## config.mk

```make
export PLATFORM = ihp-sg13g2
export DESIGN_NAME = serial_frame_tx
export DESIGN_NICKNAME = d
export VERILOG_FILES = /design/src/rtl/serial_frame_pkg.sv /design/src/rtl/serial_frame_tx_shift_reg.sv /design/src/rtl/serial_frame_tx.sv
export SDC_FILE = /design/constraint.sdc
export NUM_CORES = 1
export LEC_CHECK = 0
export BUFFER_PORTS_ARGS = -buffer_cell sg13g2_buf_4
export CAP_MARGIN = 30
export CORE_UTILIZATION = 34
export DETAILED_ROUTE_END_ITERATION = 12
export SLEW_MARGIN = 20
export SYNTH_ARGS = -nofsm -noshare
export SYNTH_HDL_FRONTEND = slang
export SYNTH_SLANG_ARGS = --single-unit
```

## constraint.sdc

```tcl
create_clock -name clk -period 1 [get_ports clk]
set_input_delay 0.2 -clock clk [delete_from_list [all_inputs] [get_ports clk]]
set_output_delay 0.2 -clock clk [all_outputs]
set_load 0.01 [all_outputs]
```

## src/rtl/serial_frame_pkg.sv

```systemverilog
// Shared state encodings and constants for serial_frame_tx.
// Defining SERIAL_FRAME_PREAMBLE_EN adds the 1110 sync preamble ahead of every frame.
package serial_frame_pkg;

    typedef enum logic [1:0] {
        IDLE  = 2'b00,
        SYNC  = 2'b01,
        SEND  = 2'b10,
        STUFF = 2'b11
    } tx_state_e;

    localparam logic [3:0] PREAMBLE = 4'b1110;
    localparam int         RUN_MAX  = 2;

`ifdef SERIAL_FRAME_PREAMBLE_EN
    localparam int PRE_LEN = 4;
`else
    localparam int PRE_LEN = 0;
`endif

    // Worst case is one stuffed zero after every pair of payload ones.
    function automatic int max_frame_len(input int width);
        return PRE_LEN + width + width / 2;
    endfunction

endpackage

```

## src/rtl/serial_frame_tx_shift_reg.sv

```systemverilog
// Loadable MSB-first payload shift register with an emitted-bit counter.
// load and shift in the same cycle emit din's MSB while capturing the rest.
module tx_shift_reg #(
    parameter int WIDTH = 8
) (
    input  logic             clk,
    input  logic             rst_n,
    input  logic             load,
    input  logic             shift,
    input  logic [WIDTH-1:0] din,
    output logic             next_bit,
    output logic             last_bit
);
    localparam int CW = $clog2(WIDTH + 1);

    logic [WIDTH-1:0] sh_q, sh_d, src;
    logic [CW-1:0]    cnt_q, cnt_d, cnt_base;

    always_comb begin
        src      = load ? din : sh_q;
        cnt_base = load ? '0 : cnt_q;
        sh_d     = sh_q;
        cnt_d    = cnt_base;
        if (shift) begin
            sh_d  = {src[WIDTH-2:0], 1'b0};
            cnt_d = cnt_base + CW'(1);
        end else if (load) begin
            sh_d = src;
        end
    end

    always_ff @(posedge clk or negedge rst_n) begin
        if (!rst_n) begin
            sh_q  <= '0;
            cnt_q <= '0;
        end else begin
            sh_q  <= sh_d;
            cnt_q <= cnt_d;
        end
    end

    assign next_bit = src[WIDTH-1];
    // High once every payload bit has been put on the line.
    assign last_bit = (cnt_q == CW'(WIDTH));

endmodule

```

## src/rtl/serial_frame_tx.sv

```systemverilog
// Zero-stuffing serial frame transmitter; the payload never carries three consecutive 1s.
// Optional 1110 preamble under SERIAL_FRAME_PREAMBLE_EN.
module serial_frame_tx #(
    parameter int WIDTH = 8
) (
    input  logic             clk,
    input  logic             rst_n,
    input  logic             load,
    input  logic [WIDTH-1:0] din,
    output logic             ready,
    output logic             busy,
    output logic             data,
    output logic             done
);
    import serial_frame_pkg::*;

    // state_q names the kind of bit currently on data; data_d is the bit for state_d.
    tx_state_e  state_q, state_d;
    logic [1:0] run_q, run_d;
    logic       data_q, data_d;
    logic       done_q, done_d;
    logic       ready_q, ready_d;
    logic       sr_load, sr_shift, pbit, last_bit;
    logic       accept;
`ifdef SERIAL_FRAME_PREAMBLE_EN
    logic [1:0] pre_cnt_q, pre_cnt_d;
`endif

    assign accept = load && ready_q;

    tx_shift_reg #(.WIDTH(WIDTH)) u_shreg (
        .clk      (clk),
        .rst_n    (rst_n),
        .load     (sr_load),
        .shift    (sr_shift),
        .din      (din),
        .next_bit (pbit),
        .last_bit (last_bit)
    );

    always_comb begin
        state_d  = state_q;
        run_d    = run_q;
        data_d   = 1'b0;
        done_d   = 1'b0;
        sr_load  = 1'b0;
        sr_shift = 1'b0;
`ifdef SERIAL_FRAME_PREAMBLE_EN
        pre_cnt_d = pre_cnt_q;
`endif
        case (state_q)
            IDLE: begin
                if (accept) begin
                    sr_load = 1'b1;
`ifdef SERIAL_FRAME_PREAMBLE_EN
                    state_d   = SYNC;
                    pre_cnt_d = 2'd0;
                    data_d    = PREAMBLE[3];
                    run_d     = 2'd0;
`else
                    sr_shift = 1'b1;
                    state_d  = SEND;
                    data_d   = pbit;
                    run_d    = {1'b0, pbit};
`endif
                end
            end
`ifdef SERIAL_FRAME_PREAMBLE_EN
            SYNC: begin
                if (pre_cnt_q != 2'd3) begin
                    pre_cnt_d = pre_cnt_q + 2'd1;
                    data_d    = PREAMBLE[2'd2 - pre_cnt_q];
                end else begin
                    pre_cnt_d = 2'd0;
                    sr_shift  = 1'b1;
                    state_d   = SEND;
                    data_d    = pbit;
                    run_d     = {1'b0, pbit};
                end
            end
`endif
            SEND: begin
                // A pending stuff outranks end-of-payload so the frame never ends on 11.
                if (run_q == 2'(RUN_MAX)) begin
                    state_d = STUFF;
                    run_d   = 2'd0;
                end else if (last_bit) begin
                    state_d = IDLE;
                    done_d  = 1'b1;
                end else begin
                    sr_shift = 1'b1;
                    data_d   = pbit;
                    run_d    = pbit ? run_q + 2'd1 : 2'd0;
                end
            end
            STUFF: begin
                if (last_bit) begin
                    state_d = IDLE;
                    done_d  = 1'b1;
                end else begin
                    sr_shift = 1'b1;
                    state_d  = SEND;
                    data_d   = pbit;
                    run_d    = {1'b0, pbit};
                end
            end
            default: state_d = IDLE;
        endcase
        ready_d = (state_d == IDLE);
    end

    always_ff @(posedge clk or negedge rst_n) begin
        if (!rst_n) begin
            state_q <= IDLE;
            run_q   <= 2'd0;
            data_q  <= 1'b0;
            done_q  <= 1'b0;
            ready_q <= 1'b1;
        end else begin
            state_q <= state_d;
            run_q   <= run_d;
            data_q  <= data_d;
            done_q  <= done_d;
            ready_q <= ready_d;
        end
    end

`ifdef SERIAL_FRAME_PREAMBLE_EN
    always_ff @(posedge clk or negedge rst_n) begin
        if (!rst_n) pre_cnt_q <= 2'd0;
        else        pre_cnt_q <= pre_cnt_d;
    end
`endif

    assign data  = data_q;
    assign done  = done_q;
    assign ready = ready_q;
    assign busy  = ~ready_q;

endmodule

```

## ihp-sg13g2_excerpts/config.mk

```make
# Excerpt of ihp-sg13g2/config.mk
# The design's config.mk overrides what is set with ?=.
export DONT_USE_CELLS += \
sg13g2_lgcp_1 \
sg13g2_sighold \
sg13g2_slgcp_1 \
sg13g2_dfrbp_2
export MIN_ROUTING_LAYER    ?= Metal2
export MAX_ROUTING_LAYER    ?= Metal5
```

## ihp-sg13g2_excerpts/tech.lef

```lef
# Excerpt of ihp-sg13g2/lef/sg13g2_tech.lef
LAYER Metal1
  TYPE ROUTING ;
  DIRECTION HORIZONTAL ;
  PITCH 0.42 ;
  WIDTH 0.16 ;
END Metal1
LAYER Metal2
  TYPE ROUTING ;
  DIRECTION VERTICAL ;
  PITCH 0.48 ;
  WIDTH 0.20 ;
END Metal2
LAYER Metal3
  TYPE ROUTING ;
  DIRECTION HORIZONTAL ;
  PITCH 0.42 ;
  WIDTH 0.20 ;
END Metal3
LAYER Metal4
  TYPE ROUTING ;
  DIRECTION VERTICAL ;
  PITCH 0.48 ;
  WIDTH 0.20 ;
END Metal4
LAYER Metal5
  TYPE ROUTING ;
  DIRECTION HORIZONTAL ;
  PITCH 0.42 ;
  WIDTH 0.20 ;
END Metal5
# Excerpt of ihp-sg13g2/lef/sg13g2_stdcell.lef
SITE CoreSite
  CLASS CORE ;
  SIZE 0.48 BY 3.78 ;
END CoreSite
```

## ihp-sg13g2_excerpts/setRC.tcl

```tcl
# Excerpt of ihp-sg13g2/setRC.tcl
# kohm/um and pF/um, for estimates until the routed wires are extracted.
set_layer_rc -layer Metal2 -resistance 2.53519E-03 -capacitance 1.69121E-04
set_layer_rc -layer Metal3 -resistance 1.54329E-03 -capacitance 1.82832E-04
set_layer_rc -layer Metal4 -resistance 6.31424E-04 -capacitance 1.66454E-04
set_layer_rc -layer Metal5 -resistance 6.84051E-04 -capacitance 8.57431E-05
set_wire_rc -signal -resistance 2.07259E-03 -capacitance 1.73072E-04
set_wire_rc -clock -resistance 2.48603E-03 -capacitance 1.44812E-04
```

## ihp-sg13g2_excerpts/cells.lib

```liberty
/* Parts of the Liberty data used for synthesis and timing (excerpt, values as in the source). It
   holds, for a selection of cell families, the type with the most instances after synthesis. It
   also covers part of the worst setup path after synthesis. Some of that path's arcs have their
   delay table, with only the index points near the path's slews and loads. Where several tables fit
   an arc's edges, the slowest sets its delay; tables that set no delay on this path are left out.
   Further tables are examples, with their first few index points only. Everything else is left out.
   */
/* ihp-sg13g2/lib/sg13g2_stdcell_typ_1p20V_25C.lib */
library (sg13g2_stdcell_typ_1p20V_25C) {
  delay_model : table_lookup;
  capacitive_load_unit (1,pf);
  leakage_power_unit : "1pW";
  time_unit : "1ns";
  voltage_unit : "1V";
  nom_temperature : 25;
  nom_voltage : 1.2;
  operating_conditions (sg13g2_stdcell_typ_1p20V_25C) {
    process : 1;
    temperature : 25;
    voltage : 1.2;
  }
  lu_table_template (TIMING_DELAY_7x7ds1) {
    variable_1 : input_net_transition;
    variable_2 : total_output_net_capacitance;
  }
  power_lut_template (passive_POWER_7x1ds1) {
    variable_1 : input_transition_time;
  }
  cell (sg13g2_a221oi_1) {
    area : 14.5152;
    pin (Y) {
      direction : "output";
      function : "!((A1*A2)+(B1*B2)+C1)";
      max_capacitance : 0.3;
      timing () {
        related_pin : "A2";
        timing_sense : negative_unate;
        timing_type : combinational;
        when : "(A1 * B1 * !B2 * !C1)";
        cell_rise (TIMING_DELAY_7x7ds1) {
          index_1 ("0.0186, 0.0966");
          index_2 ("0.001, 0.0234, 0.039");
          values ( \
            "0.118621, 0.318279, 0.455509", \
            "0.148888, 0.349803, 0.48724" \
          );
        }
      }
    }
    pin (A1) {
      direction : "input";
      capacitance : 0.00296655;
    }
    pin (A2) {
      direction : "input";
      capacitance : 0.00300247;
    }
    pin (B1) {
      direction : "input";
      capacitance : 0.00292453;
    }
    pin (B2) {
      direction : "input";
      capacitance : 0.00302059;
    }
    pin (C1) {
      direction : "input";
      capacitance : 0.0028559;
    }
  }
  cell (sg13g2_a22oi_1) {
    area : 10.8486;
    cell_leakage_power : 138.865;
    pin (Y) {
      direction : "output";
      function : "!((A1*A2)+(B1*B2))";
      max_capacitance : 0.3;
    }
    pin (A1) {
      direction : "input";
      capacitance : 0.00310361;
    }
    pin (A2) {
      direction : "input";
      capacitance : 0.00309569;
    }
    pin (B1) {
      direction : "input";
      capacitance : 0.00303787;
    }
    pin (B2) {
      direction : "input";
      capacitance : 0.00301539;
    }
  }
  cell (sg13g2_buf_4) {
    area : 14.5152;
    pin (X) {
      direction : "output";
      function : "A";
      max_capacitance : 1.2;
      timing () {
        related_pin : "A";
        timing_sense : positive_unate;
        timing_type : combinational;
        cell_rise (TIMING_DELAY_7x7ds1) {
          index_1 ("0.0966, 0.174, 0.3294");
          index_2 ("0.001, 0.0936, 0.156");
          values ( \
            "0.112562, 0.189354, 0.233147", \
            "0.142069, 0.221334, 0.264958", \
            "0.186016, 0.270647, 0.313167" \
          );
        }
      }
    }
    pin (A) {
      direction : "input";
      capacitance : 0.00370215;
    }
  }
  cell (sg13g2_dfrbpq_1) {
    area : 48.9888;
    cell_leakage_power : 510.516;
    pin (Q) {
      direction : "output";
      function : "IQ";
      max_capacitance : 0.3;
      timing () {
        related_pin : "CLK";
        timing_sense : non_unate;
        timing_type : rising_edge;
        cell_fall (TIMING_DELAY_7x7ds1) {
          index_1 ("0.0186, 0.0966");
          index_2 ("0.001, 0.0234, 0.039");
          values ( \
            "0.154285, 0.209118, 0.243731", \
            "0.191894, 0.246853, 0.281603" \
          );
        }
      }
    }
    pin (CLK) {
      direction : "input";
      capacitance : 0.00276968;
      internal_power () {
        rise_power (passive_POWER_7x1ds1) {
          index_1 ("0.0186, 0.0966, 0.174");
          values ( \
            "0.0110468, 0.0106605, 0.0106869" \
          );
        }
      }
    }
    pin (D) {
      direction : "input";
      capacitance : 0.00141962;
    }
    pin (RESET_B) {
      direction : "input";
      capacitance : 0.00508666;
    }
    ff (IQ,IQN) {
      clear : "RESET_B'";
      clocked_on : "CLK";
      next_state : "D";
    }
  }
  cell (sg13g2_inv_1) {
    area : 5.4432;
    cell_leakage_power : 63.0032;
    pin (Y) {
      direction : "output";
      function : "!(A)";
      max_capacitance : 0.3;
    }
    pin (A) {
      direction : "input";
      capacitance : 0.00286745;
    }
  }
  cell (sg13g2_mux2_1) {
    area : 18.144;
    pin (X) {
      direction : "output";
      function : "(!S*A0)+(S*A1)";
      max_capacitance : 0.3;
      timing () {
        related_pin : "A1";
        timing_sense : positive_unate;
        timing_type : combinational;
        cell_rise (TIMING_DELAY_7x7ds1) {
          index_1 ("0.0186, 0.0966");
          index_2 ("0.001, 0.0234");
          values ( \
            "0.0739772, 0.147182", \
            "0.10688, 0.181721" \
          );
        }
      }
    }
    pin (A0) {
      direction : "input";
      capacitance : 0.00278055;
    }
    pin (A1) {
      direction : "input";
      capacitance : 0.00288461;
    }
    pin (S) {
      direction : "input";
      capacitance : 0.00505031;
    }
  }
  cell (sg13g2_o21ai_1) {
    area : 9.072;
    cell_leakage_power : 126.64;
    pin (Y) {
      direction : "output";
      function : "!((A1+A2)*B1)";
      max_capacitance : 0.3;
    }
    pin (A1) {
      direction : "input";
      capacitance : 0.00337155;
    }
    pin (A2) {
      direction : "input";
      capacitance : 0.0033406;
    }
    pin (B1) {
      direction : "input";
      capacitance : 0.00320963;
    }
  }
}
```

# Word level (Yosys, flattened, before mapping)
# Cells that the tools add are included.
# classes
n_addsub	2
eq_ne	7
reduce_logical	6
bitwise_logic	1
mux	28
# ops
cell	n
2-to-1 mux 8 bit	3
2-to-1 mux 2 bit	9
case mux 2 bit (3 select lines)	2
2-to-1 mux 1 bit	9
2-to-1 mux 4 bit	2
equality test 2 bit (second input constant)	3
case mux 1 bit (3 select lines)	2
adder 4 x 1 -> 4 bit (second input constant)	1
equality test 4 bit (second input constant)	1
logical NOT 2 bit	2
inequality test 2 bit (second input constant)	2
AND reduction 4 bit	1
inequality test 3 bit (second input constant)	1
nonzero test 3 bit	1
adder 2 x 1 -> 2 bit (second input constant)	1
case mux 1 bit (2 select lines)	1
nonzero test 2 bit	1
logical AND 1 bit	1
inverter 1 bit	1
# totals
register_bits	19
in_bits	11
elab_cells	51

# Longest topological paths before layout
# depth
word_depth	8
depth_mapped	6

# Hierarchy
# From an unflattened synthesis, not the netlist that was laid out.
# unflattened
cells_unflattened	70
hier_area_um2	1698.2
# by_module_without_submodules
module	area_each_um2	instances	cells_per_inst
tx_shift_reg	1146.7	1	39
serial_frame_tx	551.5	1	31

# Worst setup path after synthesis
# Ideal clock, no wire load.
# synth_path
path_type	register to register
from	register run_q[1]
to	register u_shreg.cnt_q[0]
arrival_time_ns	0.752
t_required_ns	0.885
slack_ns	0.133
path_stages_with_launch	6
n_path_buf	1
setup_ns	0.115
path_cell_list	dfrbpq_1 -> nor2b_1 -> a221oi_1 -> buf_4 -> mux2_1 -> or2_1
# synth_between
elab_chain_len	4
# synth_rtl
item	line	source
start, declared	serial_frame_tx.sv:19	logic [1:0] run_q, run_d;
start signal, assigned	serial_frame_tx.sv:121	run_q <= run_d;
equality test 2 bit	serial_frame_tx.sv:84	if (run_q == 2'(RUN_MAX)) begin
2-to-1 mux 1 bit	serial_frame_tx.sv:84	
case mux 1 bit (3 select lines)	serial_frame_tx.sv:51	case (state_q)
2-to-1 mux 4 bit	serial_frame_tx_shift_reg.sv:24	if (shift) begin
net u_shreg.cnt_d[0]	serial_frame_tx_shift_reg.sv:17	logic [CW-1:0] cnt_q, cnt_d, cnt_base;
end signal, assigned	serial_frame_tx_shift_reg.sv:38	cnt_q <= cnt_d;
end, declared	serial_frame_tx_shift_reg.sv:17	
# The timed path passes the listed nets, and every way through them passes these cells.
# A chain may end at the register's enable or synchronous reset.

# Worst setup path after layout
# layout_path
from	register u_shreg.cnt_q[3]
to	register u_shreg.cnt_q[0]
# layout_between
elab_chain_len	5
# layout_rtl
item	line	source
equality test 4 bit (*)	serial_frame_tx_shift_reg.sv:44	assign last_bit = (cnt_q == CW'(WIDTH));
2-to-1 mux 1 bit (*)	serial_frame_tx.sv:87, serial_frame_tx.sv:97	
2-to-1 mux 1 bit	serial_frame_tx.sv:84	
case mux 1 bit (3 select lines) (*)	serial_frame_tx.sv:51	
2-to-1 mux 4 bit (*)	serial_frame_tx_shift_reg.sv:24	
net u_shreg.cnt_d[0]	serial_frame_tx_shift_reg.sv:17	
# Mark *: on every way through the listed nets, which the timed path passes. The rest lies on a longest branch.

# The excerpt's cells in the synthesized netlist
# synth_cell_usage
cell	n	area_um2
dfrbpq_1	19	930.8
inv_1	14	76.2
o21ai_1	9	81.6
a22oi_1	7	75.9
mux2_1	2	36.3
a221oi_1	2	29.0
buf_4	2	29.0
types not in the excerpt (16)	40	393.7
all cells	95	1652.7

# Worst setup path after synthesis, arc by arc
# Ideal clock, no wire load.
# synth_launch
path_type	register to register
launch_clock_arrival_ns	0.0000
# synth_arcs
cell	pins	edges	in_slew_ns	load_pF	arc_delay_ns	out_arrival_ns
dfrbpq_1	CLK->Q	rise->fall	0.0000	0.0167	0.1838	0.1838
nor2b_1	B_N->Y	fall->fall	0.0596	0.0060	0.0886	0.2723
a221oi_1	A2->Y	fall->rise	0.0351	0.0062	0.1715	0.4438
buf_4	A->X	rise->rise	0.1471	0.0304	0.1567	0.6006
mux2_1	A1->X	rise->rise	0.0520	0.0024	0.0925	0.6931
or2_1	B->X	rise->rise	0.0308	0.0014	0.0587	0.7518
# synth_capture
arrival_time_ns	0.7518
t_required_ns	0.8850
slack_ns	0.1332

==> impl_metrics.env <==
export IMPL_worst_pin_slew_ps=124
export IMPL_cts_buffer_depth=2
export IMPL_min_path_type="in2reg"
export IMPL_fin_nets=139
export IMPL_worst_slew_margin_rel_pct=95.1
export IMPL_overflow=0
export IMPL_core_um2=4700
export IMPL_grt_antenna_before_repair=0
export IMPL_clkSlewWorstSetupHoldPaths_ps=60
export IMPL_period_share_pct=95.6
export IMPL_die_y_um=105
export IMPL_n_antenna_cell=0
export IMPL_cts_sinks=19
export IMPL_synth_seq_cells=19
export IMPL_cts_tree="done"
export IMPL_period_needed_ps=956
export IMPL_multi_input_area_um2=588
export IMPL_routedWlPerCell_um=21.9
export IMPL_numCtsBuffers=5
export IMPL_final_cell_mix="dfrbpq_1 (18), inv_1 (15), buf_4 (15)"
export IMPL_dr_total_vias=757
export IMPL_syn_mean_instance_area_um2=17.4
export IMPL_fmaxAchievable_ghz=1.05
export IMPL_via_per_inst=5.96
export IMPL_finalSetupTns_ps=0
export IMPL_power_density_nw_per_um2=1340
export IMPL_die_area_um2=11000
export IMPL_cp_end_kind="register"
export IMPL_yosysSeqAreaShare_pct=56.3
export IMPL_num_rows=18
export IMPL_yosysWarnings=1
export IMPL_arrival_ps=1040
export IMPL_place_congestion=0.505
export IMPL_n_tap_cell=0
export IMPL_leakagePower_nw=179
export IMPL_htree_num_levels=2
export IMPL_ys_types=23
export IMPL_grt_pass1_wl_mm=4.67
export IMPL_root_buffer="buf_2"
export IMPL_dpl_worst_slack_ps=-36.3
export IMPL_track_usage_pct=4.01
export IMPL_crit_type="reg2reg"
export IMPL_drt_iter0_drc=49
export IMPL_grt_max_degree=9
export IMPL_grt_pass1_vias=802
export IMPL_regArea_um2=933
export IMPL_postSynthCellCount=95
export IMPL_insertion_delay_ps=190
export IMPL_synth_area_um2=1650
export IMPL_hold_viol=0
export IMPL_setup_slack_ps=44.4
export IMPL_dp_hpwl_mm=2.06
export IMPL_drive_above_1_share_pct=23.6
export IMPL_portBuffers=14
export IMPL_drt_pass1_iter_count=4
export IMPL_setup_viol=0
export IMPL_peakVddDrop_mv=16.2
export IMPL_drv_slew=0
export IMPL_pin_count=15
export IMPL_syn_nets=106
export IMPL_wl_mm=2.78
export IMPL_worst_path_max_fanout=4
export IMPL_hold_slack_ps=169
export IMPL_cap_viol_max_count=0
export IMPL_drv_fanout=0
export IMPL_final_common_cell="dfrbpq_1"
export IMPL_area_growth_pct=20.0
export IMPL_drc=0
export IMPL_die_w_um=105
export IMPL_status="finished clean"
export IMPL_start_util_pct=35.1
export IMPL_nFillCells=289
export IMPL_ant_nets=0
export IMPL_crit_required_ps=1080
export IMPL_fin_worst_skew_ps=4.17
export IMPL_crit_path_start_kind="register"
==> final timing paths <==
kind / start / slack, ps / end / depth (start not counted)
setup / recovery: u_shreg.cnt_q[3]$_DFF_PN0_ / 40 / u_shreg.cnt_q[0]$_DFF_PN0_ / 6
hold / removal: din[7] / 170 / data$_DFF_PN0_ / 3
setup reg to reg: u_shreg.cnt_q[3]$_DFF_PN0_ / 40 / u_shreg.cnt_q[0]$_DFF_PN0_ / 6
hold reg to reg: u_shreg.sh_q[0]$_DFFE_PN0P_ / 280 / u_shreg.sh_q[0]$_DFFE_PN0P_ / 2
max in group asynchronous: rst_n / 600 / done$_DFF_PN0_ / 2
min in group asynchronous: rst_n / 220 / u_shreg.sh_q[0]$_DFFE_PN0P_ / 1
==> power by group <==
part	switching, mW	internal (mW)
clock	0.158	0.102
combinational	0.454	0.440
sequential	0.0880	1.41
total	0.700	1.96
==> cells in the mapped netlist <==
cell	count	area [µm²]
o21ai_1	9	81.6
nor2b_1	1	9.07
a21oi_1	6	54.4
dfrbpq_1	19	931
a22oi_1	7	75.9
buf_8	1	23.6
nand2_1	6	43.5
nor2b_2	1	12.7
nand2b_1	3	27.2
nand3b_1	2	25.4
buf_4	2	29.0
and4_1	1	14.5
or3_1	2	25.4
buf_2	1	9.07
or2_1	3	27.2
nor3_1	2	18.1
nand3_1	2	18.1
a21o_1	3	38.1
a221oi_1	2	29.0
mux2_1	2	36.3
nor2_2	1	10.9
nor2_1	5	36.3
inv_1	14	76.2
==> cells by family after synthesis <==
logic type	synth area share (%)
compound gates	16.9
mux	2.20
flops	56.3
simple gates	16.2
buf+inv	8.34
==> state kept, by name, summed over array words and instances (netlist names) <==
name,flops
done,1
u_shreg.cnt_q,4
u_shreg.sh_q,8
ready,1
state_q,2
data,1
run_q,2
==> critical path: stages, from the launching register on <==
cell	delay, ps
dfrbpq_1	200
nor2b_2	140
a221oi_1	90
buf_2	110
buf_1	90
mux2_1	120
or2_1	100
==> through the flow <==
step	power [mW]	cells	util, %	cell area (µm²)
2_1_floorplan	2.09	95	-	1650
3_3_place_gp	2.31	117	40.1	1890
3_5_place_dp	2.32	117	40.1	1890
4_1_cts	2.61	124	41.4	1950
5_1_grt	2.84	127	42.2	1980
6_report	2.66	127	42.2	1980
==> routing by layer <==
| layer | routed length (µm) | vias to the layer above | part of all wire [%] | global-route usage, % |
|---|---|---|---|---|
| Metal1 | - | 404 | - | - |
| Metal2 | 1360 | 329 | 49 | 9.48 |
| Metal3 | 1300 | 21 | 47 | 6.88 |
| Metal4 | 108 | 3 | 3.9 | 0 |
| Metal5 | 8 | - | 0.29 | 0 |
==> layout make-up <==
| cell class | instances | area share [%] |
|---|---|---|
| inverter | 14 | 3.84 |
| timing repair buffer | 30 | 16.9 |
| sequential | 19 | 47.0 |
| multi-input combinational | 58 | 29.6 |
| clock inverter | 1 | 0.274 |
| clock buffer | 5 | 2.29 |
==> what timing repair did <==
item,4_1_cts,5_1_grt
pin swaps,1,2
gates resized for setup,1,4
hold buffers,0,0
endpoints found under the hold margin,0,0
setup endpoints to repair,7,13
setup buffers,1,3
No activity file was read; power rests on OpenSTA's default activity.
